$ cat src/rtl/tube_fifo_channel.sv
`default_nettype none
// +--------------------------------------------------------------------------+
// | tube_fifo_channel: DEPTH-word show-ahead FIFO channel with block-mode    |
// | availability, level IRQ and sticky overflow/underflow flags.  Rev 1.0    |
// +--------------------------------------------------------------------------+
module tube_fifo_channel #(
  parameter int WIDTH  = 8,
  parameter int DEPTH  = 24,
  parameter int THRESH = 2
) (
  input  logic                       HO2,
  input  logic                       HRST,
  input  logic                       FLUSH,
  input  logic                       BLOCK_MODE,
  input  logic                       IRQ_EN,
  input  logic                       WR_STB,
  input  logic [WIDTH-1:0]           WR_DATA,
  input  logic                       RD_STB,
  output logic [WIDTH-1:0]           RD_DATA,
  output logic [$clog2(DEPTH+1)-1:0] COUNT,
  output logic                       AVAIL,
  output logic                       NOT_FULL,
  output logic                       IRQ,
  output logic                       OVF,
  output logic                       UNF
);

  localparam int c_cnt_w = $clog2(DEPTH+1);
  localparam int c_ptr_w = $clog2(DEPTH);
  localparam logic [c_ptr_w-1:0] c_ptr_last = c_ptr_w'(DEPTH-1);
  localparam logic [c_cnt_w-1:0] c_depth    = c_cnt_w'(DEPTH);
  localparam logic [c_cnt_w-1:0] c_thresh   = c_cnt_w'(THRESH);
  localparam logic [c_cnt_w-1:0] c_room_max = c_cnt_w'(DEPTH-THRESH);

  logic [WIDTH-1:0]   mem_q [DEPTH];
  logic [c_ptr_w-1:0] wr_ptr_q, wr_ptr_d;
  logic [c_ptr_w-1:0] rd_ptr_q, rd_ptr_d;
  logic [c_cnt_w-1:0] count_q, count_d;
  logic               ovf_q, ovf_d;
  logic               unf_q, unf_d;
  logic               wr_ok, rd_ok, mem_we;

  always_comb begin
    wr_ok    = WR_STB && (count_q != c_depth);
    rd_ok    = RD_STB && (count_q != '0);
    mem_we   = wr_ok && !FLUSH;
    wr_ptr_d = wr_ptr_q;
    rd_ptr_d = rd_ptr_q;
    count_d  = count_q;
    ovf_d    = ovf_q;
    unf_d    = unf_q;
    if (FLUSH) begin
      wr_ptr_d = '0;
      rd_ptr_d = '0;
      count_d  = '0;
      ovf_d    = 1'b0;
      unf_d    = 1'b0;
    end else begin
      if (wr_ok) wr_ptr_d = (wr_ptr_q == c_ptr_last) ? '0 : wr_ptr_q + 1'b1;
      if (rd_ok) rd_ptr_d = (rd_ptr_q == c_ptr_last) ? '0 : rd_ptr_q + 1'b1;
      count_d = count_q + c_cnt_w'(wr_ok) - c_cnt_w'(rd_ok);
      if (WR_STB && !wr_ok) ovf_d = 1'b1;
      if (RD_STB && !rd_ok) unf_d = 1'b1;
    end
  end

  always_ff @(posedge HO2 or posedge HRST) begin
    if (HRST) begin
      wr_ptr_q <= '0;
      rd_ptr_q <= '0;
      count_q  <= '0;
      ovf_q    <= 1'b0;
      unf_q    <= 1'b0;
    end else begin
      wr_ptr_q <= wr_ptr_d;
      rd_ptr_q <= rd_ptr_d;
      count_q  <= count_d;
      ovf_q    <= ovf_d;
      unf_q    <= unf_d;
    end
  end

  // Storage is never reset; the zero-count gate on RD_DATA hides stale words.
  always_ff @(posedge HO2) begin
    if (mem_we && !HRST) mem_q[wr_ptr_q] <= WR_DATA;
  end

  always_comb begin
    RD_DATA  = (count_q != '0) ? mem_q[rd_ptr_q] : '0;
    COUNT    = count_q;
    AVAIL    = BLOCK_MODE ? (count_q >= c_thresh)   : (count_q != '0);
    NOT_FULL = BLOCK_MODE ? (count_q <= c_room_max) : (count_q != c_depth);
    IRQ      = IRQ_EN && AVAIL;
    OVF      = ovf_q;
    UNF      = unf_q;
  end

endmodule
`default_nettype wire

$ cat config.mk
export PLATFORM = asap7
export DESIGN_NAME = tube_fifo_channel
export DESIGN_NICKNAME = d
export VERILOG_FILES = /design/src/rtl/tube_fifo_channel.sv
export SDC_FILE = /design/constraint.sdc
export NUM_CORES = 1
export LEC_CHECK = 0
export BUFFER_PORTS_ARGS = -buffer_cell BUFx2_ASAP7_75t_R
export CAP_MARGIN = 20
export CORE_MARGIN = 1.5
export CORE_UTILIZATION = 33
export CORNER = BC
export CTS_BUF_LIST = BUFx2_ASAP7_75t_R BUFx4_ASAP7_75t_R BUFx8_ASAP7_75t_R
export DETAILED_ROUTE_END_ITERATION = 6
export GPL_TIMING_DRIVEN = 0
export PLACE_DENSITY = 0.59
export SLEW_MARGIN = 15
export SYNTH_ARGS = -nofsm -noshare
export SYNTH_HDL_FRONTEND = slang
export SYNTH_SLANG_ARGS = --single-unit
$ cat constraint.sdc
# times in ps, capacitances in fF
create_clock -name HO2 -period 460 [get_ports HO2]
set_clock_uncertainty 20 [all_clocks]
set_input_delay 23 -clock HO2 [delete_from_list [all_inputs] [get_ports HO2]]
set_output_delay 23 -clock HO2 [all_outputs]
set_load 2 [all_outputs]
## Word-level counts from Yosys, hierarchy flattened

Memories as Yosys holds them, arrays and structs flattened.
Cells that the tools add are included.

- Bits in registers: 17
- Bits in writable memories: 192
- Bits of input ports: 15
- Output and inout port bits: 18
- Logic and storage cells: 47
- Memories kept: 1

Memories:

| name | words | width | read ports | clocked after Yosys merged registers in | wr ports | RTL line | RTL |
|---|---|---|---|---|---|---|---|
| mem_q | 24 | 8 | 1 | 0 | 1 | 35 | `logic [WIDTH-1:0] mem_q [DEPTH];` |

- $add $sub $neg: 4
- Order comparisons: 2
- Equal/unequal tests: 3
- Mux-type cells: 16
- Reduce and logical (&&, ||, !) cells: 16

Operator list:

| cell | number |
|---|---|
| $mux W5 | 7 |
| $add A5 B1 Y5 const B | 2 |
| $eq A5 B5 Y1 const B | 2 |
| $mux W1 | 8 |
| $mux W8 | 1 |
| $reduce_bool A2 Y1 | 4 |
| $logic_and A1 B1 Y1 | 7 |
| $add A5 B1 Y5 | 1 |
| $ge A5 B2 Y1 const B | 1 |
| $le A5 B5 Y1 const B | 1 |
| $ne A5 B5 Y1 const B | 1 |
| $reduce_bool A5 Y1 | 1 |
| $sub A5 B1 Y5 | 1 |
| $logic_not A1 Y1 | 4 |

## Depth between registers and ports, before layout

Gate-level depths: netlist of the first run.

- Depth after elaboration: 6
- Gate-level depth with buffers: 12
- Mapped depth without buffers: 11

## Worst setup path after synthesis of the first run

No wires, ideal clock.

- Path kind: reg-to-reg
- Start point: register count_q[3], in the netlist COUNT[3]
- End point: register count_q[4], in the netlist COUNT[4]
- Arrival time: 260.7 ps
- Data required time: 425.4 ps
- Slack: 164.7 ps
- Stages on the path, launching flop included: 12
- Buffers on the path: 1
- Path through: DFFASRHQNx1 -> BUFx6f -> AND5x1 -> OR2x2 -> AND3x1 -> OAI21x1 -> FAx1 -> INVx1 -> OR4x1 -> AND2x2 -> XNOR2x2 -> AND2x2

- Cells in the longest elaborated chain, start to end: 5
- Elaborated cells between the ends (all ways): 7

RTL lines:

| element | RTL line | RTL |
|---|---|---|
| start, declared | 38 | `logic [c_cnt_w-1:0] count_q, count_d;` |
| start signal, assigned | 77 | `count_q <= count_d;` |
| $ne A5 B5 Y1 | 44 | `wr_ok = WR_STB && (count_q != c_depth);` |
| $logic_and A1 B1 Y1 | 44 |  |
| $add A5 B1 Y5 | 61 | `count_d = count_q + c_cnt_w'(wr_ok) - c_cnt_w'(rd_ok);` |
| $sub A5 B1 Y5 (*) | 61 |  |
| $mux W5 (*) | 52 | `if (FLUSH) begin` |
| via count_d[4] | 38 |  |

Mark *: on every way through the listed nets, which the timed path passes. The rest lies on a longest branch.
A chain may end at the register's enable or synchronous reset.

## Worst setup path in the final report of the first run

- Start point: register rd_ptr_q[1]
- End point: output port RD_DATA[1]

- Cells in the longest elaborated chain, start to end: 2

RTL lines:

| element | RTL line | RTL |
|---|---|---|
| start, declared | 37 | `logic [c_ptr_w-1:0] rd_ptr_q, rd_ptr_d;` |
| start signal, assigned | 76 | `rd_ptr_q <= rd_ptr_d;` |
| $mem_v2 Z24 W8 | n/a |  |
| $mux W8 | 89 | `RD_DATA = (count_q != '0) ? mem_q[rd_ptr_q] : '0;` |
| end, declared | 19 | `output logic [WIDTH-1:0] RD_DATA,` |

Every way passes these cells.

==> impl_metrics.ini, run 1 <==
[grt]
globalRouteTotalUtil = 0.0738
grt_pass1_vias = 9600
pin_count_of_the_biggest_net_entering_global_routing = 18
grt_overflow_total = 0
grt_first_pass_wirelength_um = 5640

[worst_setup_path]
timing.critical_path.arrival_ps = 314
cp_num_buf_inv = 4
regToRegSetupSlack_ps = 146
critPathKind = reg2out
worstPathCellList = BUFx2 > INVx2 > BUFx2 > AOI211x1 > OR4x1 > AO33x2 > BUFx2
cp-end-kind = output port
critical_path.max_fanout = 10
timing.critical_path.max_delay_family = buffers and inverters
cp_slowest_cell = DFFASRHQNx1
worst_ep_required_time_ps = 417
cp_common_cell = BUFx2
worst_path_largest_cell_delay_ps = 50
cp-start-kind = flip-flop

[timing]
final.period_utilization = 0.776
shortest_clock_period_the_worst_path_allows_after_layout_ps = 357
fin_setup_tns_ps = 0
layout_setup_ws_ps = 103
slew_headroom = 0.651
slew_violations = 0
fmax_ghz = 2.80
hold_vio_cnt_final = 0
setup_violations = 0
tightestPinTransition_ps = 112
rsz_0062_raised_after_global_routing = false
final.hold.worst_slack_ps = 3.10

[route]
dr.pass1.iters = 4
initialDrtViolationCount = 256
route.detailed.drc = 0
antenna_left = 0
viasPerCell = 7.47
wirelength_m2_um = 1650
routed-wl-m4_um = 339
via_count = 10900
avgRoutedWirePerCell_um = 2.62
finalWirelength_um = 3810
m3RoutedLength_um = 1740

[logic_synthesis]
synth_sequential_area_ratio = 0.406
syn_inst = 1151
synth_area_per_cell_um2 = 0.133
syn_std_cell_area_um2 = 154
synth.lib_cells_used.distinct = 36
synthesis.yosys.warnings = 1
synth.ff_latch_count = 209

[layout]
area_growth_synth_to_finish_pct = 11.8
layout.cell_area.non_filler_um2 = 172
design.final.nets = 1295
num_antenna_cells = 0
drive_above_1_share = 0.451
fillers = 2234

[die]
width_of_the_chip_um = 24.6
initial_core_utilization = 0.334
io_pins = 33
std_cell_rows = 79
coreArea_um2 = 460
floorplan.die_area_um2 = 604
die_h_um = 24.6

[power]
irDropWorstVdd_uv = 5570
comb_power_share = 0.357
power.switching_fraction = 0.315
power_report.internal_total_mw = 1.49
power_frac_seq = 0.371
p_switching_mw = 0.687
p_per_area_nw_per_um2 = 12700
p_leak_nw = 126
share_of_power_burned_in_the_clock_network = 0.272

[cts]
cts.repair.resized = 0
path_clk_slew_ps = 11
cts-buffers-inserted = 27
ctsLongestPathBuffers = 3
postCtsSetupRepairBufs = 0
cts_tree = done
clock_sink_count = 209
clock-root-buffer = BUFx8
clk-insertion-delay-late_ps = 63
clock_tree.htree_level_count = 1

[place]
port_buffers = 32
gp_routability_congestion = 0.606
dp_worst_setup_slack_ps = 147
dpl.hpwl_um = 2710
detailed_place.area_um2 = 161

[flow_run]
drv_cap = 0

[run_status]
outcome = complete, no violations

[min_path]
min_path_type = in2reg
[worst paths after layout]
| path | to | cells after the start | from |
|---|---|---|---|
| min in group asynchronous | OVF | 5 | HRST |
| min reg2reg | mem_q[8][0] | 2 | mem_q[8][0] |
| min | mem_q[14][1] | 5 | WR_DATA[1] |
| max in group asynchronous | rd_ptr_q[2] | 5 | HRST |
| max reg2reg | COUNT[4] | 11 | COUNT[3] |
| max | RD_DATA[1] | 7 | rd_ptr_q[1] |
[worst min-delay path, delay by kind of cell]
family / cells / cell delay (ps)
buf+inv: 4 / 55
compound gates: 1 / 17
[state kept, by name (all words and copies together) (netlist names)]
name / count
mem_q: 192
OVF: 1
COUNT: 5
rd_ptr_q: 5
UNF: 1
wr_ptr_q: 5
[cells in the final DEF (no fill, tap or decap), types with 27 or more instances in the layout]
| master | netlist | final |
|---|---|---|
| DFFHQNx1 | 192 | 192 |
| INVx1 | 83 | 84 |
| NAND2x1 | 261 | 261 |
| OR3x1 | 27 | 27 |
| BUFx8 | 0 | 31 |
| AND2x2 | 27 | 27 |
| OA211x2 | 81 | 81 |
| BUFx2 | 52 | 146 |
| OA21x2 | 195 | 195 |
| OR4x1 | 49 | 49 |
[area by class of cell]
type                       instances  area (um2)  area share
sequential                       209        62.4       0.364
buffer                           107        12.8      0.0747
clock inverter                     4       0.496     0.00289
timing repair buffer              83        6.05      0.0352
inverter                          89        4.05      0.0236
multi-input combinational        745        74.2       0.432
tie                               17       0.744     0.00433
tap                              158        4.61      0.0268
clock buffer                      42        6.23      0.0363
[power groups by stage]
stage	logic (mW)	clock network, mW	registers (mW)
finish	0.778	0.592	0.808
CTS	0.780	0.599	0.808
floorplan	0.603	0	0.823
global placement	0.764	0	0.828
global route	0.809	0.623	0.811
detailed placement	0.766	0	0.828
[per-layer routing]
layer | up-vias | global-route usage | share of wire
M5 | 2 | 0.0103 | 0.020
M7 | - | 0 | 0
M1 | 4115 | - | -
M6 | 0 | 0 | 0.00026
M3 | 599 | 0.141 | 0.46
M2 | 6073 | 0.190 | 0.43
M4 | 73 | 0.0180 | 0.089
[cell usage after synthesis, drive strengths merged]
library cell,instances,area [um2]
FA,1,0.204
XOR2,1,0.160
AND4,3,0.306
AND3,4,0.350
DFFHQN,192,56.0
AOI211,16,2.80
NOR2,7,0.612
AND2,27,2.36
INV,89,4.05
OR3,27,2.36
AND5,3,0.525
DFFASRHQN,17,6.44
OAI21,3,0.350
OA211,81,9.45
OR4,53,5.47
NAND2,261,22.8
AO21,24,2.11
OR2,21,1.84
AOI21,3,0.350
TIEHI,1,0.0437
XNOR2,5,0.802
NOR3,1,0.160
AO33,8,1.17
OA21,195,19.9
OR5,1,0.117
BUF,107,12.8
[metrics by stage]
stage	instances	power, mW	utilization
3_3_place_gp	1357	1.59	0.351
3_5_place_dp	1357	1.59	0.351
4_1_cts	1453	2.19	0.373
2_1_floorplan	1167	1.43	-
5_1_grt	1454	2.24	0.374
6_report	1454	2.18	0.374
[kinds of logic after synthesis]
| family | count (synthesis) | share of synthesized area |
|---|---|---|
| AO/OA/AOI/OAI | 330 | 0.235 |
| AND/OR/NAND/NOR | 408 | 0.240 |
| flip-flops | 209 | 0.406 |
| buffers and inverters | 196 | 0.110 |
| other | 1 | 0.000285 |
| adder cells (fa/ha/maj) | 1 | 0.00133 |
| XOR/XNOR | 6 | 0.00627 |
[what timing repair did]
item	4_1_cts	5_1_grt
endpoints found under the hold margin	222	1
setup endpoints to repair	0	0
hold buffers	50	1
No activity file was read; power rests on OpenSTA's default activity.
==> run 2, diff against run 1 <==
- clock period: 460 -> 350 ps (I/O delays scaled with it)
==> impl_metrics.ini, run 2 (synthesis gave the netlist of run 1 again) <==
[place]
port_buffers = 32
dpl.hpwl_um = 2710
gp_routability_congestion = 0.606
detailed_place.area_um2 = 161

[timing]
shortest_clock_period_the_worst_path_allows_after_layout_ps = 343
fin_setup_tns_ps = 0
fmax_ghz = 2.92
setup_violations = 0
final.period_utilization = 0.980
hold_vio_cnt_final = 0
slew_headroom = 0.647
slew_violations = 0
tightestPinTransition_ps = 113
rsz_0062_raised_after_global_routing = false

[layout]
layout.cell_area.non_filler_um2 = 172
layout.core_utilization = 0.375
area_growth_synth_to_finish_pct = 12.2
final_common_cell = NAND2x1
num_antenna_cells = 0
fillers = 2245
largest_register_ff_count = 192
design.final.nets = 1302
final_cell_mix = NAND2x1, OA21x2, DFFHQNx1
top_register = mem_q
drive_above_1_share = 0.455

[worst_setup_path]
critPathKind = reg2out
cp_common_cell = BUFx2
critical_path.max_fanout = 10
regToRegSetupSlack_ps = 34
cp-start-kind = flip-flop
worst_ep_required_time_ps = 313
timing.critical_path.arrival_ps = 305
cp_slowest_cell = DFFASRHQNx1
worstPathCellList = INVx2 > AND2x2 > BUFx2 > OA211x2 > OR4x1 > AO33x2 > BUFx2
worst_path_largest_cell_delay_ps = 52
cp-end-kind = output port

[power]
p_per_area_nw_per_um2 = 16700
power_frac_seq = 0.370
report.power.total_mw = 2.87
p_switching_mw = 0.907
power_report.internal_total_mw = 1.97
comb_power_share = 0.360
share_of_power_burned_in_the_clock_network = 0.271
power.switching_fraction = 0.316
p_leak_nw = 127
irDropWorstVdd_uv = 7360

[flow_run]
drv_cap = 0

[grt]
grt_pass1_vias = 9653
globalRouteTotalUtil = 0.0734
grt_first_pass_wirelength_um = 5620
pin_count_of_the_biggest_net_entering_global_routing = 18
grt_overflow_total = 0

[cts]
clock-root-buffer = BUFx8
path_clk_slew_ps = 11
cts_tree = done
clock_tree.htree_level_count = 1
clock_sink_count = 209
clk-insertion-delay-late_ps = 63
cts-buffers-inserted = 27
ctsLongestPathBuffers = 3

[route]
dr.pass1.iters = 4
via_count = 10800
viasPerCell = 7.38
avgRoutedWirePerCell_um = 2.59
finalWirelength_um = 3790
route.detailed.drc = 0
initialDrtViolationCount = 227
antenna_left = 0

[die]
io_pins = 33
floorplan.die_area_um2 = 604
die_h_um = 24.6
std_cell_rows = 79
width_of_the_chip_um = 24.6
initial_core_utilization = 0.334
coreArea_um2 = 460

[run_status]
outcome = complete, no violations

[min_path]
min_path_type = in2reg
-- run 2: final cells by class --
type                            count  area, um2  area share
Clock inverter                      4      0.496     0.00288
Buffer                            107       12.9      0.0751
Inverter                           89       4.07      0.0236
Timing Repair Buffer               90       6.58      0.0382
Sequential cell                   209       62.4       0.362
Clock buffer                       42       6.23      0.0361
Tie cell                           17      0.744     0.00432
Tap cell                          158       4.61      0.0267
Multi-Input combinational cell    745       74.2       0.431
-- run 2: metrics by stage --
stage                     hold WS (ps)  instances  setup slack (ps)
after floorplan                   3.07       1167              54.7
after global placement            22.1       1357              38.1
after detailed placement          22.6       1357              36.9
after CTS                         2.10       1460             0.852
after global routing              2.62       1461             0.277
final                             4.54       1461              7.15
-- run 2: repair_timing --
| item | in CTS | in global routing |
|---|---|---|
| hold endpoints to repair | 223 | 0 |
| gates resized for setup | 1 | 8 |
| hold buffers | 57 | 0 |
| endpoints found under the setup margin | 1 | 8 |
| cloned | 0 | 0 |
| pin swaps | 0 | 0 |
| setup buffers | 0 | 1 |
-- run 2: power groups by stage --
stage	logic, mW	clock network [mW]	registers (mW)
floorplan	0.793	0	1.08
global placement	1.00	0	1.09
detailed placement	1.01	0	1.09
CTS	1.03	0.788	1.06
global route	1.07	0.819	1.07
finish	1.03	0.778	1.06
-- run 2: final timing paths --
path,startpoint,to,depth (start not counted)
setup / recovery,rd_ptr_q[2],RD_DATA[4],7
hold / removal,WR_DATA[3],mem_q[13][3],6
setup reg to reg,COUNT[3],COUNT[4],11
hold reg to reg,mem_q[9][2],mem_q[9][2],2
max in group asynchronous,HRST,rd_ptr_q[4],6
min in group asynchronous,HRST,OVF,6
-- run 2: worst max-delay path: cells and delay by family (launching register included) --
family / cells / cell delay [ps]
compound gates: 2 / 65
simple gates: 2 / 59
flops: 1 / 52
buf+inv: 3 / 62
-- run 2: per-layer routing --
metal | vias up | track usage | routed length [um]
M1 | 4129 | - | -
M2 | 6061 | 0.188 | 1660
M3 | 516 | 0.142 | 1750
M4 | 68 | 0.0179 | 311
M5 | 4 | 0.0102 | 69
M6 | 0 | 0 | 2
M7 | - | 0 | 0
==> run 3, diff against run 2 <==
- RECOVER_POWER: default -> 25
==> impl_metrics.ini, run 3 (synthesis gave the netlist of run 1 again) <==
[min_path]
min_from = WR_DATA[3]
min_path_type = in2reg

[power]
irDropWorstVdd_uv = 7070
report.power.total_mw = 2.86
p_per_area_nw_per_um2 = 16800
p_leak_nw = 123

[layout]
drive_above_1_share = 0.451
top_register = mem_q
area_growth_synth_to_finish_pct = 10.9
final_cell_mix = NAND2x1, OA21x2, DFFHQNx1
num_antenna_cells = 0
largest_register_ff_count = 192
final_common_cell = NAND2x1
ff_latch_area_um2 = 62.4
multi_input_comb_area_um2 = 74.0
design.final.nets = 1302
fillers = 2250

[grt]
globalRouteTotalUtil = 0.0734
grt_overflow_total = 0
grt_pass1_vias = 9653
pin_count_of_the_biggest_net_entering_global_routing = 18
grt_first_pass_wirelength_um = 5620

[timing]
final.period_utilization = 0.978
hold_vio_cnt_final = 0
shortest_clock_period_the_worst_path_allows_after_layout_ps = 342
slew_violations = 0
fin_setup_tns_ps = 0
fmax_ghz = 2.92
tightestPinTransition_ps = 111
slew_headroom = 0.653
rsz_0062_raised_after_global_routing = false
final.hold.worst_slack_ps = 4.42
setup_violations = 0

[worst_setup_path]
rr_startpoint = COUNT[1]
crit_end = RD_DATA[4]
worst_ep_required_time_ps = 313
critPathKind = reg2out
regToRegSetupSlack_ps = 28
worst_r2r_endpoint = COUNT[4]
crit_path_start = rd_ptr_q[2]
cp-end-kind = output port
critical_path.max_fanout = 10
r2r.worst_path.cells = 12
cp-start-kind = flip-flop
timing.critical_path.arrival_ps = 305

[die]
die_h_um = 24.6
std_cell_rows = 79
io_pins = 33
coreArea_um2 = 460
initial_core_utilization = 0.334
width_of_the_chip_um = 24.6
floorplan.die_area_um2 = 604

[route]
viasPerCell = 7.37
initialDrtViolationCount = 234
avgRoutedWirePerCell_um = 2.60
finalWirelength_um = 3800
via_count = 10800
route.detailed.drc = 0
dr.pass1.iters = 4
antenna_left = 0

[cts]
clock_sink_count = 209
clock-root-buffer = BUFx8
ctsLongestPathBuffers = 3
path_clk_slew_ps = 12
cts_tree = done
clk-insertion-delay-late_ps = 63
clock_tree.htree_level_count = 1
cts-buffers-inserted = 27

[place]
gp_routability_congestion = 0.606
dpl.hpwl_um = 2710
port_buffers = 32

[flow_run]
drv_cap = 0

[run_status]
outcome = complete, no violations
run 3: cell types whose count changed in the layout (fill, tap and decap cells not counted):
cell     delta
AND5x1      +1
AND5x2      -1
AO21x1      +1
AO21x2      -1
BUFx12f     -5
BUFx2      +16
BUFx3       -2
BUFx6f      -9
INVx1       +3
INVx2       -2
INVx6       -1
run 3: metrics by stage:
| step | cells | instance area, um2 | worst slack (ps) | utilization |
|---|---|---|---|---|
| after global placement | 1357 | 161 | 38.1 | 0.351 |
| after detailed placement | 1357 | 161 | 36.9 | 0.351 |
| after floorplan | 1167 | 154 | 54.7 | - |
| after CTS | 1460 | 172 | 0.852 | 0.375 |
| after global routing | 1461 | 170 | 0.277 | 0.371 |
| final | 1461 | 170 | 7.55 | 0.371 |
run 3: report_power, final:
part           internal (mW)  switching (mW)  leakage [nW]
Sequential              1.00          0.0581          26.6
Combinational          0.513           0.506          90.6
Clock                  0.443           0.337          5.39
Total                   1.96           0.902           123
run 3: final cells by class:
type                    count  share of cell area
multi-input cells         745               0.435
clock buffers              42              0.0365
plain buffers             107              0.0664
well taps                 158              0.0270
inverters                  89              0.0233
repair buffers             90              0.0386
clock inverters             4             0.00291
flip-flops and latches    209               0.366
tie cells                  17             0.00436
run 3: routing by layer:
metal | wire length, um | GRT usage | up-vias
M2 | 1650 | 0.188 | 6035
M7 | 0 | 0 | -
M5 | 73 | 0.0102 | 2
M1 | - | - | 4129
M4 | 316 | 0.0179 | 74
M3 | 1750 | 0.142 | 525
M6 | 0 | 0 | 0
run 3: timing repair:
action	CTS	global route
setup buffers	0	1
endpoints found under the setup margin	1	8
gates cloned	0	0
endpoints found under the hold margin	223	0
hold buffers	57	0
gates resized for setup	1	8
run 3: worst min-delay path by stage:
stage | endpoint | depth (start not counted)
3_5_place_dp | mem_q[16][4] | 2
6_report | mem_q[13][3] | 6
4_1_cts | mem_q[14][5] | 6
2_1_floorplan | mem_q[13][0] | 1
3_3_place_gp | mem_q[16][5] | 2
5_1_grt | mem_q[13][3] | 6
run 3: critical path: stages, from the launching register on:
cell and delay, ps:
DFFASRHQNx1 52, INVx2 20, AND2x2 25, BUFx2 25
OA211x2 31, OR4x1 33, AO33x2 34, BUFx2 17
